==> src/rtl/pipe_stage_skid.sv <==
// pipe_stage_skid: one pipeline stage carrying an opaque DATA_W-bit payload.
// It uses a valid/ready handshake and a 2-entry skid buffer (main + skid
// register). in_ready is decoded from the state flop, so there is no
// combinational path from out_ready to in_ready.
// Optional build macro PIPE_STAGE_PERF_EN enables the saturating backpressure
// counter on stall_cnt. Without it, stall_cnt is tied to zero.
module pipe_stage_skid #(
    parameter int                 DATA_W        = 64,
    parameter logic [DATA_W-1:0]  RESET_DATA    = '0,
    parameter bit                 ZERO_ON_FLUSH = 1'b1
) (
    input  logic              clk,
    input  logic              rst_n,
    input  logic              flush,
    input  logic              in_valid,
    output logic              in_ready,
    input  logic [DATA_W-1:0] in_data,
    output logic              out_valid,
    input  logic              out_ready,
    output logic [DATA_W-1:0] out_data,
    output logic [1:0]        occupancy,
    output logic [31:0]       stall_cnt
);

    // EMPTY: no entries; BUSY: main only; FULL: main + skid.
    typedef enum logic [1:0] {
        EMPTY = 2'd0,
        BUSY  = 2'd1,
        FULL  = 2'd2
    } state_t;

    state_t            state_q, state_d;
    logic [DATA_W-1:0] main_data_q, main_data_d;
    logic [DATA_W-1:0] skid_data_q, skid_data_d;
    logic              in_fire;
    logic              out_fire;

    // Outputs are flop outputs or decodes of the state flop only.
    assign out_valid = (state_q == BUSY) || (state_q == FULL);
    assign in_ready  = (state_q != FULL);
    assign out_data  = main_data_q;
    assign in_fire   = in_valid && in_ready;
    assign out_fire  = out_valid && out_ready;

    // Occupancy decode: the state encoding already equals the entry count.
    always_comb begin
        occupancy = 2'd0;
        case (state_q)
            BUSY:    occupancy = 2'd1;
            FULL:    occupancy = 2'd2;
            default: occupancy = 2'd0;
        endcase
    end

    // State register and payload registers; reset discards everything.
    always_ff @(posedge clk or negedge rst_n) begin
        if (!rst_n) begin
            state_q     <= EMPTY;
            main_data_q <= RESET_DATA;
            skid_data_q <= RESET_DATA;
        end else begin
            state_q     <= state_d;
            main_data_q <= main_data_d;
            skid_data_q <= skid_data_d;
        end
    end

    // Next-state and data steering. A flush overrides every handshake.
    always_comb begin
        state_d     = state_q;
        main_data_d = main_data_q;
        skid_data_d = skid_data_q;
        if (flush) begin
            state_d = EMPTY;
            if (ZERO_ON_FLUSH) begin
                main_data_d = RESET_DATA;
                skid_data_d = RESET_DATA;
            end
        end else begin
            case (state_q)
                EMPTY: begin
                    if (in_fire) begin
                        state_d     = BUSY;
                        main_data_d = in_data;
                    end
                end
                BUSY: begin
                    if (in_fire && out_fire) begin
                        main_data_d = in_data;
                    end else if (in_fire) begin
                        state_d     = FULL;
                        skid_data_d = in_data;
                    end else if (out_fire) begin
                        state_d = EMPTY;
                    end
                end
                FULL: begin
                    // in_ready is low here, so only the drain side can move.
                    if (out_fire) begin
                        state_d     = BUSY;
                        main_data_d = skid_data_q;
                    end
                end
                default: begin
                    // Unused encoding: recover to a clean empty stage.
                    state_d = EMPTY;
                end
            endcase
        end
    end

`ifdef PIPE_STAGE_PERF_EN
    logic [31:0] stall_cnt_q, stall_cnt_d;

    // Count cycles where a valid payload is held back by downstream.
    // The count saturates at the maximum value and ignores flush.
    always_comb begin
        stall_cnt_d = stall_cnt_q;
        if (out_valid && !out_ready && (stall_cnt_q != 32'hFFFF_FFFF)) begin
            stall_cnt_d = stall_cnt_q + 32'd1;
        end
    end

    // Stall counter register; cleared only by reset.
    always_ff @(posedge clk or negedge rst_n) begin
        if (!rst_n) begin
            stall_cnt_q <= 32'd0;
        end else begin
            stall_cnt_q <= stall_cnt_d;
        end
    end

    assign stall_cnt = stall_cnt_q;
`else
    assign stall_cnt = 32'h0;
`endif

endmodule

==> config.mk <==
export PLATFORM = asap7
export DESIGN_NAME = pipe_stage_skid
export DESIGN_NICKNAME = d
export VERILOG_FILES = /design/src/rtl/pipe_stage_skid.sv
export SDC_FILE = /design/constraint.sdc
export NUM_CORES = 1
export LEC_CHECK = 0
export BUFFER_PORTS_ARGS = -buffer_cell BUFx2_ASAP7_75t_R
export CORE_ASPECT_RATIO = 2
export CORE_UTILIZATION = 55
export CORNER = TC
export CTS_CLUSTER_SIZE = 14
export DETAILED_ROUTE_END_ITERATION = 6
export PLACE_DENSITY = 0.81
export SLEW_MARGIN = 25
export SYNTH_ARGS = -nofsm -noshare
export SYNTH_HDL_FRONTEND = slang
export SYNTH_SLANG_ARGS = --single-unit
==> constraint.sdc <==
# times in ps, capacitances in fF
create_clock -name clk -period 340 [get_ports clk]
set_input_delay 34 -clock clk [delete_from_list [all_inputs] [get_ports clk]]
set_output_delay 34 -clock clk [all_outputs]
set_load 3 [all_outputs]
---- After elaboration in Yosys (flattened, before gate mapping) ----
Cells that the tools add are included.
operators by class
  muxes and demuxes ....................... 16
  reductions and logical operators ........ 11
  equal/unequal tests ..................... 9
operators with widths
  operator              count
  $mux W64              7
  $pmux W64 S3          1
  $mux W2               6
  $ne A3 B3 Y1 const B  3
  $reduce_and A4 Y1     2
  $pmux W2 S3           1
  $ne A2 B2 Y1 const B  2
  $ne A4 B4 Y1 const B  1
  $pmux W2 S2           1
  $reduce_bool A2 Y1    2
  $reduce_bool A4 Y1    1
  $logic_and A1 B1 Y1   3
  $ne A3 B2 Y1 const B  1
  $reduce_and A3 Y1     1
  $eq A2 B1 Y1 const B  1
  $eq A2 B2 Y1 const B  1
  $logic_not A2 Y1      1
  $logic_or A1 B1 Y1    1
storage, ports and cells
  output and inout bits ................... 100
  register bits after elaboration ......... 130
  input bits .............................. 69
  logic and storage cells ................. 39

---- Depth between registers and ports, before layout ----
Gate-level depths: netlist of run 1.
  word-level depth ........................ 8
  mapped depth ............................ 7
  depth with buffers taken out ............ 5

---- Worst setup path after synthesis of run 1 ----
Ideal clock, no wire load.
  path type ............................... register to register
  start point ............................. register state_q[1]
  end point ............................... register skid_data_q[43]
  setup slack ............................. 88.8 ps
  setup time .............................. 19.6 ps
  path buffers ............................ 2
  clock period less this slack ............ 251.2 ps
  stages on the path, launching flop included .. 7
  arrival ................................. 231.6 ps
  required time ........................... 320.4 ps
  cells stage by stage .................... DFFASRHQNx1 -> INVx2 -> OR4x1 -> BUFx2 -> BUFx2 -> NAND2x1 -> OA211x2
between the ends
  cells in the longest elaborated chain, start to end .. 6
  elaborated cells between the ends (all ways) .. 11
  those cells by class .................... eq/ne (4); reduce/logical (7)
ends and longest elaborated chain
  element                                              line    text
  from (decl)                                          32      state_t state_q, state_d;
  from (signal assigned)                               62      state_q <= state_d;
  $eq A2 B1 Y1 / $eq A2 B2 Y1 (equally long branches)  39, 80
  $logic_or A1 B1 Y1                                   39      assign out_valid = (state_q == BUSY) || (state_q == FULL);
  $logic_and A1 B1 Y1                                  43      assign out_fire = out_valid && out_ready;
  $logic_and A1 B1 Y1                                  88      if (in_fire && out_fire) begin
  $ne A2 B2 Y1 (no line)                               --
  $reduce_and A3 Y1 (no line) (*)                      --
  to (signal assigned)                                 64      skid_data_q <= skid_data_d;
  to (decl)                                            34      logic [DATA_W-1:0] skid_data_q, skid_data_d;
Mark *: on every way between the ends. The rest lies on a longest branch, timed or not.
A chain may end at the register's enable or synchronous reset.

---- Final worst setup path of run 1 ----
  start point ............................. register state_q[1]
  end point ............................... output port out_valid
between the ends
  cells in the longest elaborated chain, start to end .. 2
  elaborated cells between the ends (all ways) .. 3
  those cells by class .................... eq/ne (2); reduce/logical (1)
ends and longest elaborated chain
  element                                              line  text
  $eq A2 B1 Y1 / $eq A2 B2 Y1 (equally long branches)  39
  $logic_or A1 B1 Y1 (*)                               39
  to (decl)                                            18    output logic out_valid,
Marks and branches as above.

==> results_dict.tcl, run 1 <==
set metrics [dict create \
    status "finished, final reports clean" \
    grt_max_degree 70 \
    r2r_start "state_q[1]" \
    synthCells 769 \
    dpl.hpwl_mm 1.50 \
    worstMarginPinSlew_ps 212 \
    cellPowerDensity_mw_per_mm2 7990 \
    vias 8440 \
    yosysSeqAreaShare 0.476 \
    slew_headroom 0.339 \
    syn_area_um2 103 \
    nNetsFinal 1209 \
    placeableCoreArea_um2 185 \
    cp_slowest_cell "DFFASRHQNx1" \
    slowest_delay_ps 72 \
    clock_latency_ps 86 \
    cap_viol_max_count 0 \
    r2r_setup_slack_ps 29 \
    track_usage 0.116 \
    drive_above_1_share 0.471 \
    antenna_left 0 \
    clkTransAtPathRegs_ps 15 \
    fp.dieW_um 11.7 \
    crit_chain "INVx2 -> BUFx12f -> NAND2x2 -> INVx1 -> OR2x2 -> BUFx2" \
    clock_path_buffers 2 \
    cts_root_buffer "BUFx4" \
    vdd_drop_max_v 0.00338 \
    wl_m4_um 277 \
    maxUsedRoutingLayer "M5" \
    fp.dieH_um 21.4 \
    vias_per_cell 6.52 \
    yosysUniqueCellTypes 20 \
    finalCritPeriodShare 0.962 \
    synth_top_area_cell "DFFASRHQNx1" \
    drc 0 \
    die_area_um2 250 \
    fin_ws_ps 12.8 \
    yosysTopAreaCellShare 0.476 \
    row_count 71 \
    htreeDepth 4 \
    p_leak_nw 97.3 \
    critPathTopFamily "buffers and inverters" \
    path_class "reg2out" \
    skew_ps 5.27 \
    min_path_type "in2async" \
    grt_overflow 0 \
    fillCellCount 954 \
    ys_ff_latch 130 \
    pre_cts_ws_ps 34.7 \
    crit_required_ps 306 \
    io_buffers 136 \
    drtIter0Drc 343 \
    grt_first_pass_wirelength_mm 3.79 \
    hold_violations 0 \
    clock.fmax_mhz 3060 \
    ios 169 \
    routedLengthm2_um 723 \
    grt_pass1_vias 7898 \
    dr_wl_m3_mm 1.28 \
    dr.pass1.iters 4 \
    arrival_ps 293 \
    numCtsBuffers 17 \
    synthToLayoutAreaGrowth_pct 30.0 \
    avgRoutedWirePerCell_um 1.83 \
    r2r_cells 6 \
    ys.warnings.count 1 \
    final_common_cell "BUFx2" \
    critPathCaptureType "primary output" \
    setup_viol 0 \
    cts.sinks 130 \
    syn_avg_cell_area_um2 0.135 \
    tns_ps 0 \
    gp_congestion 0.539 \
    final_max_slew_viol_count 0 \
    final_cell_mix "BUFx2 (277), INVx1 (131), DFFASRHQNx1 (130), TIEHIx1 (130), OA211x2 (128)" \
    period_minus_slack_ps 327 \
    critPathBufInv 4 \
    rsz0062_at_grt "no" \
    totalWireLength_mm 2.37 \
    cts_tree "done" \
    total_power_mw 1.07 \
    antenna_cells 0 \
    path_max_fanout 39 \
    start_util 0.558 \
    cp-start-kind "register" \
    r2r-end "skid_data_q[47]" \
    ys_top_cells_by_area "DFFASRHQNx1 (48%), OA211x2 (14%), BUFx2 (6.6%)" \
]
==> Yosys cell counts <==
cell type      n
OA21x2        64
AO21x2        16
NAND2x1       67
AND3x1        65
OR4x1          1
BUFx2         94
TIELOx1        1
AOI21x1        1
OR2x2          2
OA211x2      128
AO221x1        1
AOI221x1       1
INVx1        133
OR3x1          1
DFFASRHQNx1  130
AO21x1        51
TIEHIx1        1
BUFx6f         8
AND2x2         3
INVx2          1
==> stage by stage <==
stage	cell area [µm²]	util	std cells	hold slack [ps]
final	135	0.726	1294	10.2
after global routing	135	0.726	1294	4.93
after CTS	133	0.720	1283	0.0260
after detailed placement	119	0.641	1124	53.7
after global placement	119	0.641	1124	53.2
after floorplan	110	-	929	12.8
==> how the worst max path moves through the flow <==
stage | from | endpoint | slack (ps) | depth (start not counted)
after floorplan | state_q[1] | skid_data_q[43] | 89 | 6
after global placement | state_q[1] | out_data[38] | 40 | 5
after detailed placement | state_q[1] | out_data[31] | 35 | 5
after CTS | state_q[0] | out_valid | 3 | 5
after global routing | state_q[0] | out_valid | 0.5 | 6
final | state_q[1] | out_valid | 13 | 6
==> flip-flops by register name, indices dropped and copies added, names as in the netlist <==
signal and cells:
out_data 64, skid_data_q 64, state_q 2
==> tightest hold or removal path, cell delays in order <==
cell and delay, ps:
BUFx2 13, BUFx2 16, BUFx4 27, BUFx6f 33
==> cell families (layout without fill, tap and decap cells) <==
| logic type | Yosys count | after routing | synth area share |
|---|---|---|---|
| DFF | 130 | 130 | 0.476 |
| AOI/OAI and AO/OA | 262 | 262 | 0.271 |
| and+or+nand+nor | 139 | 139 | 0.118 |
| buffers and inverters | 236 | 459 | 0.134 |
| other | 2 | 162 | 0.000846 |
==> power breakdown <==
group          internal (mW)  switching [mW]  leakage (nW)
sequential             0.332          0.0134          19.8
clock                  0.295           0.173          7.36
combinational          0.117           0.143          70.1
==> final cells by class <==
class / instances / area, µm² / share of cell area
Inverter: 134 / 5.90 / 0.0439
Multi-Input combinational cell: 401 / 40.3 / 0.299
Tap cell: 142 / 4.14 / 0.0308
Clock buffer: 29 / 5.02 / 0.0373
Clock inverter: 2 / 0.160 / 0.00119
Timing Repair Buffer: 294 / 22.6 / 0.168
Tie cell: 162 / 7.09 / 0.0527
Sequential cell: 130 / 49.3 / 0.366
==> what timing repair did <==
item | 4_1_cts | 5_1_grt
hold buffers | 128 | 9
setup buffers | 0 | 2
gates resized for setup | 11 | 6
setup endpoints to repair | 2 | 1
hold endpoints to repair | 112 | 9
==> per-layer routing <==
layer | up-vias | track usage
M7 | - | 0
M5 | 0 | 0.0374
M4 | 96 | 0.0402
M1 | 3121 | -
M3 | 621 | 0.258
M2 | 4602 | 0.230
M6 | 0 | 0
(Power assumes the default switching activity.)
==> run 2, diff against run 1 <==
Settings changed: PLACE_DENSITY 0.81 to unset, PLACE_DENSITY_LB_ADDON set to 0.25.
==> results_dict.tcl, run 2 (synthesis gave the netlist of run 1 again) <==
set metrics [dict create \
    status "finished, final reports clean" \
    setup_viol 0 \
    vias 8502 \
    row_count 71 \
    r2r_cells 5 \
    skew_ps 7.75 \
    p_leak_nw 98.3 \
    clock_path_buffers 2 \
    final_cell_mix "BUFx2 (278), INVx1 (131), DFFASRHQNx1 (130), TIEHIx1 (130), OA211x2 (128)" \
    io_buffers 136 \
    hold_end "state_q[1]" \
    period_minus_slack_ps 326 \
    dpl.hpwl_mm 1.51 \
    final_common_cell "BUFx2" \
    cellPowerDensity_mw_per_mm2 7860 \
    vdd_drop_max_v 0.00323 \
    tns_ps 0 \
    drc 0 \
    path_max_fanout 22 \
    totalWireLength_mm 2.46 \
    grt_overflow 0 \
    finalCritPeriodShare 0.959 \
    antenna_cells 0 \
    cap_viol_max_count 0 \
    worstHoldPathCells 4 \
    avgRoutedWirePerCell_um 1.89 \
    layout.cells.non_filler 1300 \
    synthToLayoutAreaGrowth_pct 30.6 \
    final_max_slew_viol_count 0 \
    grt_first_pass_wirelength_mm 3.89 \
    final_util 0.729 \
    r2r_setup_slack_ps 26 \
    track_usage 0.120 \
    grt_pass1_vias 8109 \
    arrival_ps 292 \
    r2r_start "state_q[0]" \
    start_util 0.558 \
    gp_congestion 0.561 \
    rsz0062_at_grt "no" \
    min_path_type "in2reg" \
    cts.sinks 130 \
    r2r-end "skid_data_q[47]" \
    clock.fmax_mhz 3070 \
    path_class "reg2out" \
    drive_above_1_share 0.473 \
    placeableCoreArea_um2 185 \
    critPathCaptureType "primary output" \
    ios 169 \
    crit_required_ps 306 \
    die_area_um2 250 \
    fp.dieW_um 11.7 \
    numCtsBuffers 17 \
    vias_per_cell 6.54 \
    antenna_left 0 \
    clkTransAtPathRegs_ps 16 \
    dr.pass1.iters 4 \
    hold_start "in_valid" \
    fp.dieH_um 21.4 \
    worstMarginPinSlew_ps 141 \
    cts_root_buffer "BUFx4" \
    dp_cells 1124 \
    slew_headroom 0.559 \
    clock_latency_ps 88 \
    nNetsFinal 1216 \
    cp-start-kind "register" \
    htreeDepth 4 \
    fillCellCount 913 \
    cts_tree "done" \
    drtIter0Drc 241 \
    hold_violations 0 \
    grt_max_degree 69 \
]
run 2: cell types whose count changed in the layout (fill, tap and decap cells not counted), sizes merged:
cell | before | now
BUF | 323 | 328
INV | 136 | 137
run 2: worst max path at each step:
stage	slack (ps)	from	endpoint	cells past startpoint
after floorplan	89	state_q[1]	skid_data_q[43]	6
after global placement	66	state_q[0]	out_data[58]	5
after detailed placement	61	state_q[0]	out_data[58]	5
after CTS	3	state_q[0]	out_valid	5
after global routing	0.4	state_q[1]	out_valid	6
final	14	state_q[0]	out_valid	5
run 2: what timing repair did:
action / in CTS / in global routing
gates resized for setup: 8 / 6
setup buffers: 3 / 2
hold buffers: 129 / 9
gates cloned: 0 / 1
hold endpoints to repair: 113 / 9
setup endpoints to repair: 2 / 1
run 2: final cells by class:
class | count | area, µm² | share of cell area
Multi-Input combinational cell | 401 | 40.3 | 0.298
Tap cell | 142 | 4.14 | 0.0306
Sequential cell | 130 | 49.3 | 0.365
Inverter | 134 | 5.90 | 0.0437
Clock buffer | 27 | 4.69 | 0.0347
Clock inverter | 3 | 0.219 | 0.00162
Tie cell | 162 | 7.09 | 0.0524
Timing Repair Buffer | 301 | 23.6 | 0.174
run 2: power by group:
group          leakage [nW]  total [mW]  switching, mW  internal [mW]
Sequential             19.8       0.346         0.0138          0.332
Clock                  7.00       0.452          0.174          0.279
Combinational          71.4       0.264          0.144          0.120
Total                  98.3        1.06          0.331          0.731
run 2: worst max-delay path, cell delays in order, from the launching register on:
cell and delay (ps):
DFFASRHQNx1 79, INVx2 21, BUFx6f 31, AND2x2 29, OR2x2 19, BUFx2 22
run 2: per-layer routing:
layer,wire [µm],vias up,global-route usage
M4,285,112,0.0392
M6,0,0,0
M3,1350,679,0.269
M2,716,4577,0.230
M7,0,-,0
M5,104,0,0.0414
M1,-,3134,-
run 2: through the flow:
step | total power, mW | hold slack [ps] | setup slack, ps | cell area (µm²)
2_1_floorplan | 0.528 | 12.8 | 88.8 | 110
6_report | 1.06 | 8.11 | 14.0 | 135
5_1_grt | 1.09 | 5.63 | 0.378 | 135
4_1_cts | 1.06 | 0.0524 | 3.26 | 133
3_5_place_dp | 0.581 | 53.7 | 61.3 | 119
3_3_place_gp | 0.580 | 52.9 | 65.7 | 119
==> run 3, diff against run 2 <==
Settings changed: MAX_ROUTING_LAYER set to M5.
==> results_dict.tcl, run 3 (synthesis gave the netlist of run 1 again) <==
set metrics [dict create \
    status "finished, final reports clean" \
    r2r-end "out_data[58]" \
    clkTransAtPathRegs_ps 14 \
    ios 169 \
    grt_first_pass_wirelength_mm 3.87 \
    drc 0 \
    drive_above_1_share 0.471 \
    cap_viol_max_count 0 \
    row_count 71 \
    cts_root_buffer "BUFx4" \
    slew_headroom 0.451 \
    vdd_drop_max_v 0.00346 \
    hold_start "in_valid" \
    fin_ws_ps 16.3 \
    start_util 0.558 \
    routedLengthm2_um 760 \
    drtIter0Drc 263 \
    period_minus_slack_ps 324 \
    crit_required_ps 306 \
    nNetsFinal 1214 \
    layout.cells.non_filler 1297 \
    cp-start-kind "register" \
    r2r_setup_slack_ps 29 \
    synthToLayoutAreaGrowth_pct 30.3 \
    worstMarginPinSlew_ps 176 \
    final_cell_mix "BUFx2 (275), INVx1 (131), DFFASRHQNx1 (130), TIEHIx1 (130), OA211x2 (128)" \
    vias_per_cell 6.53 \
    numCtsBuffers 17 \
    hold_end "state_q[1]" \
    fp.dieH_um 21.4 \
    cellPowerDensity_mw_per_mm2 8030 \
    skew_ps 5.25 \
    grt_pass1_vias 7993 \
    avgRoutedWirePerCell_um 1.90 \
    dr_wl_m3_mm 1.33 \
    grt_max_degree 66 \
    cts_tree "done" \
    min_path_type "in2reg" \
    finalCritPeriodShare 0.952 \
    clock.fmax_mhz 3090 \
    die_area_um2 250 \
    r2r_start "state_q[0]" \
    total_power_mw 1.08 \
    maxUsedRoutingLayer "M5" \
    placeableCoreArea_um2 185 \
    grt_overflow 0 \
    final_max_slew_viol_count 0 \
    clock_path_buffers 2 \
    tns_ps 0 \
    dp_cells 1125 \
    p_leak_nw 97.9 \
    critPathCaptureType "primary output" \
    vias 8469 \
    dr.pass1.iters 4 \
    cts.sinks 130 \
    antenna_cells 0 \
    pre_cts_ws_ps 60.8 \
    fp.dieW_um 11.7 \
    regArea_um2 49.3 \
    r2r_cells 7 \
    final_common_cell "BUFx2" \
    totalWireLength_mm 2.46 \
    htreeDepth 4 \
    arrival_ps 290 \
    antenna_left 0 \
    multiInputGateArea_um2 40.2 \
    path_max_fanout 26 \
    track_usage 0.156 \
    rsz0062_at_grt "no" \
    clock_latency_ps 85 \
    wl_m4_um 275 \
    gp_congestion 0.583 \
    fillCellCount 934 \
    worstHoldPathCells 4 \
    dpl.hpwl_mm 1.53 \
    hold_violations 0 \
    setup_viol 0 \
    io_buffers 136 \
    path_class "reg2out" \
]
run 3: cell types whose count changed in the layout (fill, tap and decap cells not counted), sizes merged:
| cell | delta |
|---|---|
| INV | -1 |
| BUF | -2 |
run 3: per-stage QoR:
step / util / instance area (µm²) / hold slack, ps
after global placement: 0.641 / 119 / 53.0
after CTS: 0.719 / 133 / 0.147
after detailed placement: 0.641 / 119 / 53.6
after global routing: 0.728 / 135 / 8.65
after floorplan: - / 110 / 12.8
final: 0.728 / 135 / 11.3
run 3: per-layer routing:
metal / track usage / vias to the layer above
M1: - / 3129
M2: 0.238 / 4590
M3: 0.267 / 642
M4: 0.0394 / 108
M5: 0.0338 / 0
M6: - / 0
M7: - / -
run 3: what timing repair did:
item / 4_1_cts / 5_1_grt
hold buffers: 126 / 12
cloned: 0 / 2
hold endpoints to repair: 104 / 14
endpoints found under the setup margin: 2 / 1
resized for setup: 6 / 4
setup buffers: 0 / 3
run 3: layout make-up:
class	count	share of cell area
clock buffer	27	0.0373
clock inverter	2	0.00108
inverter	134	0.0438
multi-input combinational	401	0.298
sequential	130	0.365
tap	142	0.0307
tie	162	0.0525
timing repair buffer	299	0.171
run 3: how the worst max path moves through the flow:
stage | from | endpoint | slack, ps | cells after the start
3_3_place_gp | state_q[0] | out_data[58] | 66 | 5
6_report | state_q[1] | out_valid | 16 | 6
4_1_cts | state_q[0] | out_valid | 0.3 | 5
5_1_grt | state_q[1] | out_valid | 3 | 6
3_5_place_dp | state_q[0] | out_data[58] | 61 | 5
2_1_floorplan | state_q[1] | skid_data_q[43] | 89 | 6
run 3: critical path, stage by stage (launching register included):
cell         delay, ps
DFFASRHQNx1         71
INVx2               23
BUFx16f             28
NAND2x1             18
INVx1               15
OR2x2               25
BUFx2               23
run 3: power by group:
part           switching, mW  internal (mW)  leakage, nW
logic                  0.144          0.118         70.6
registers             0.0136          0.332         19.8
clock network          0.174          0.301         7.50
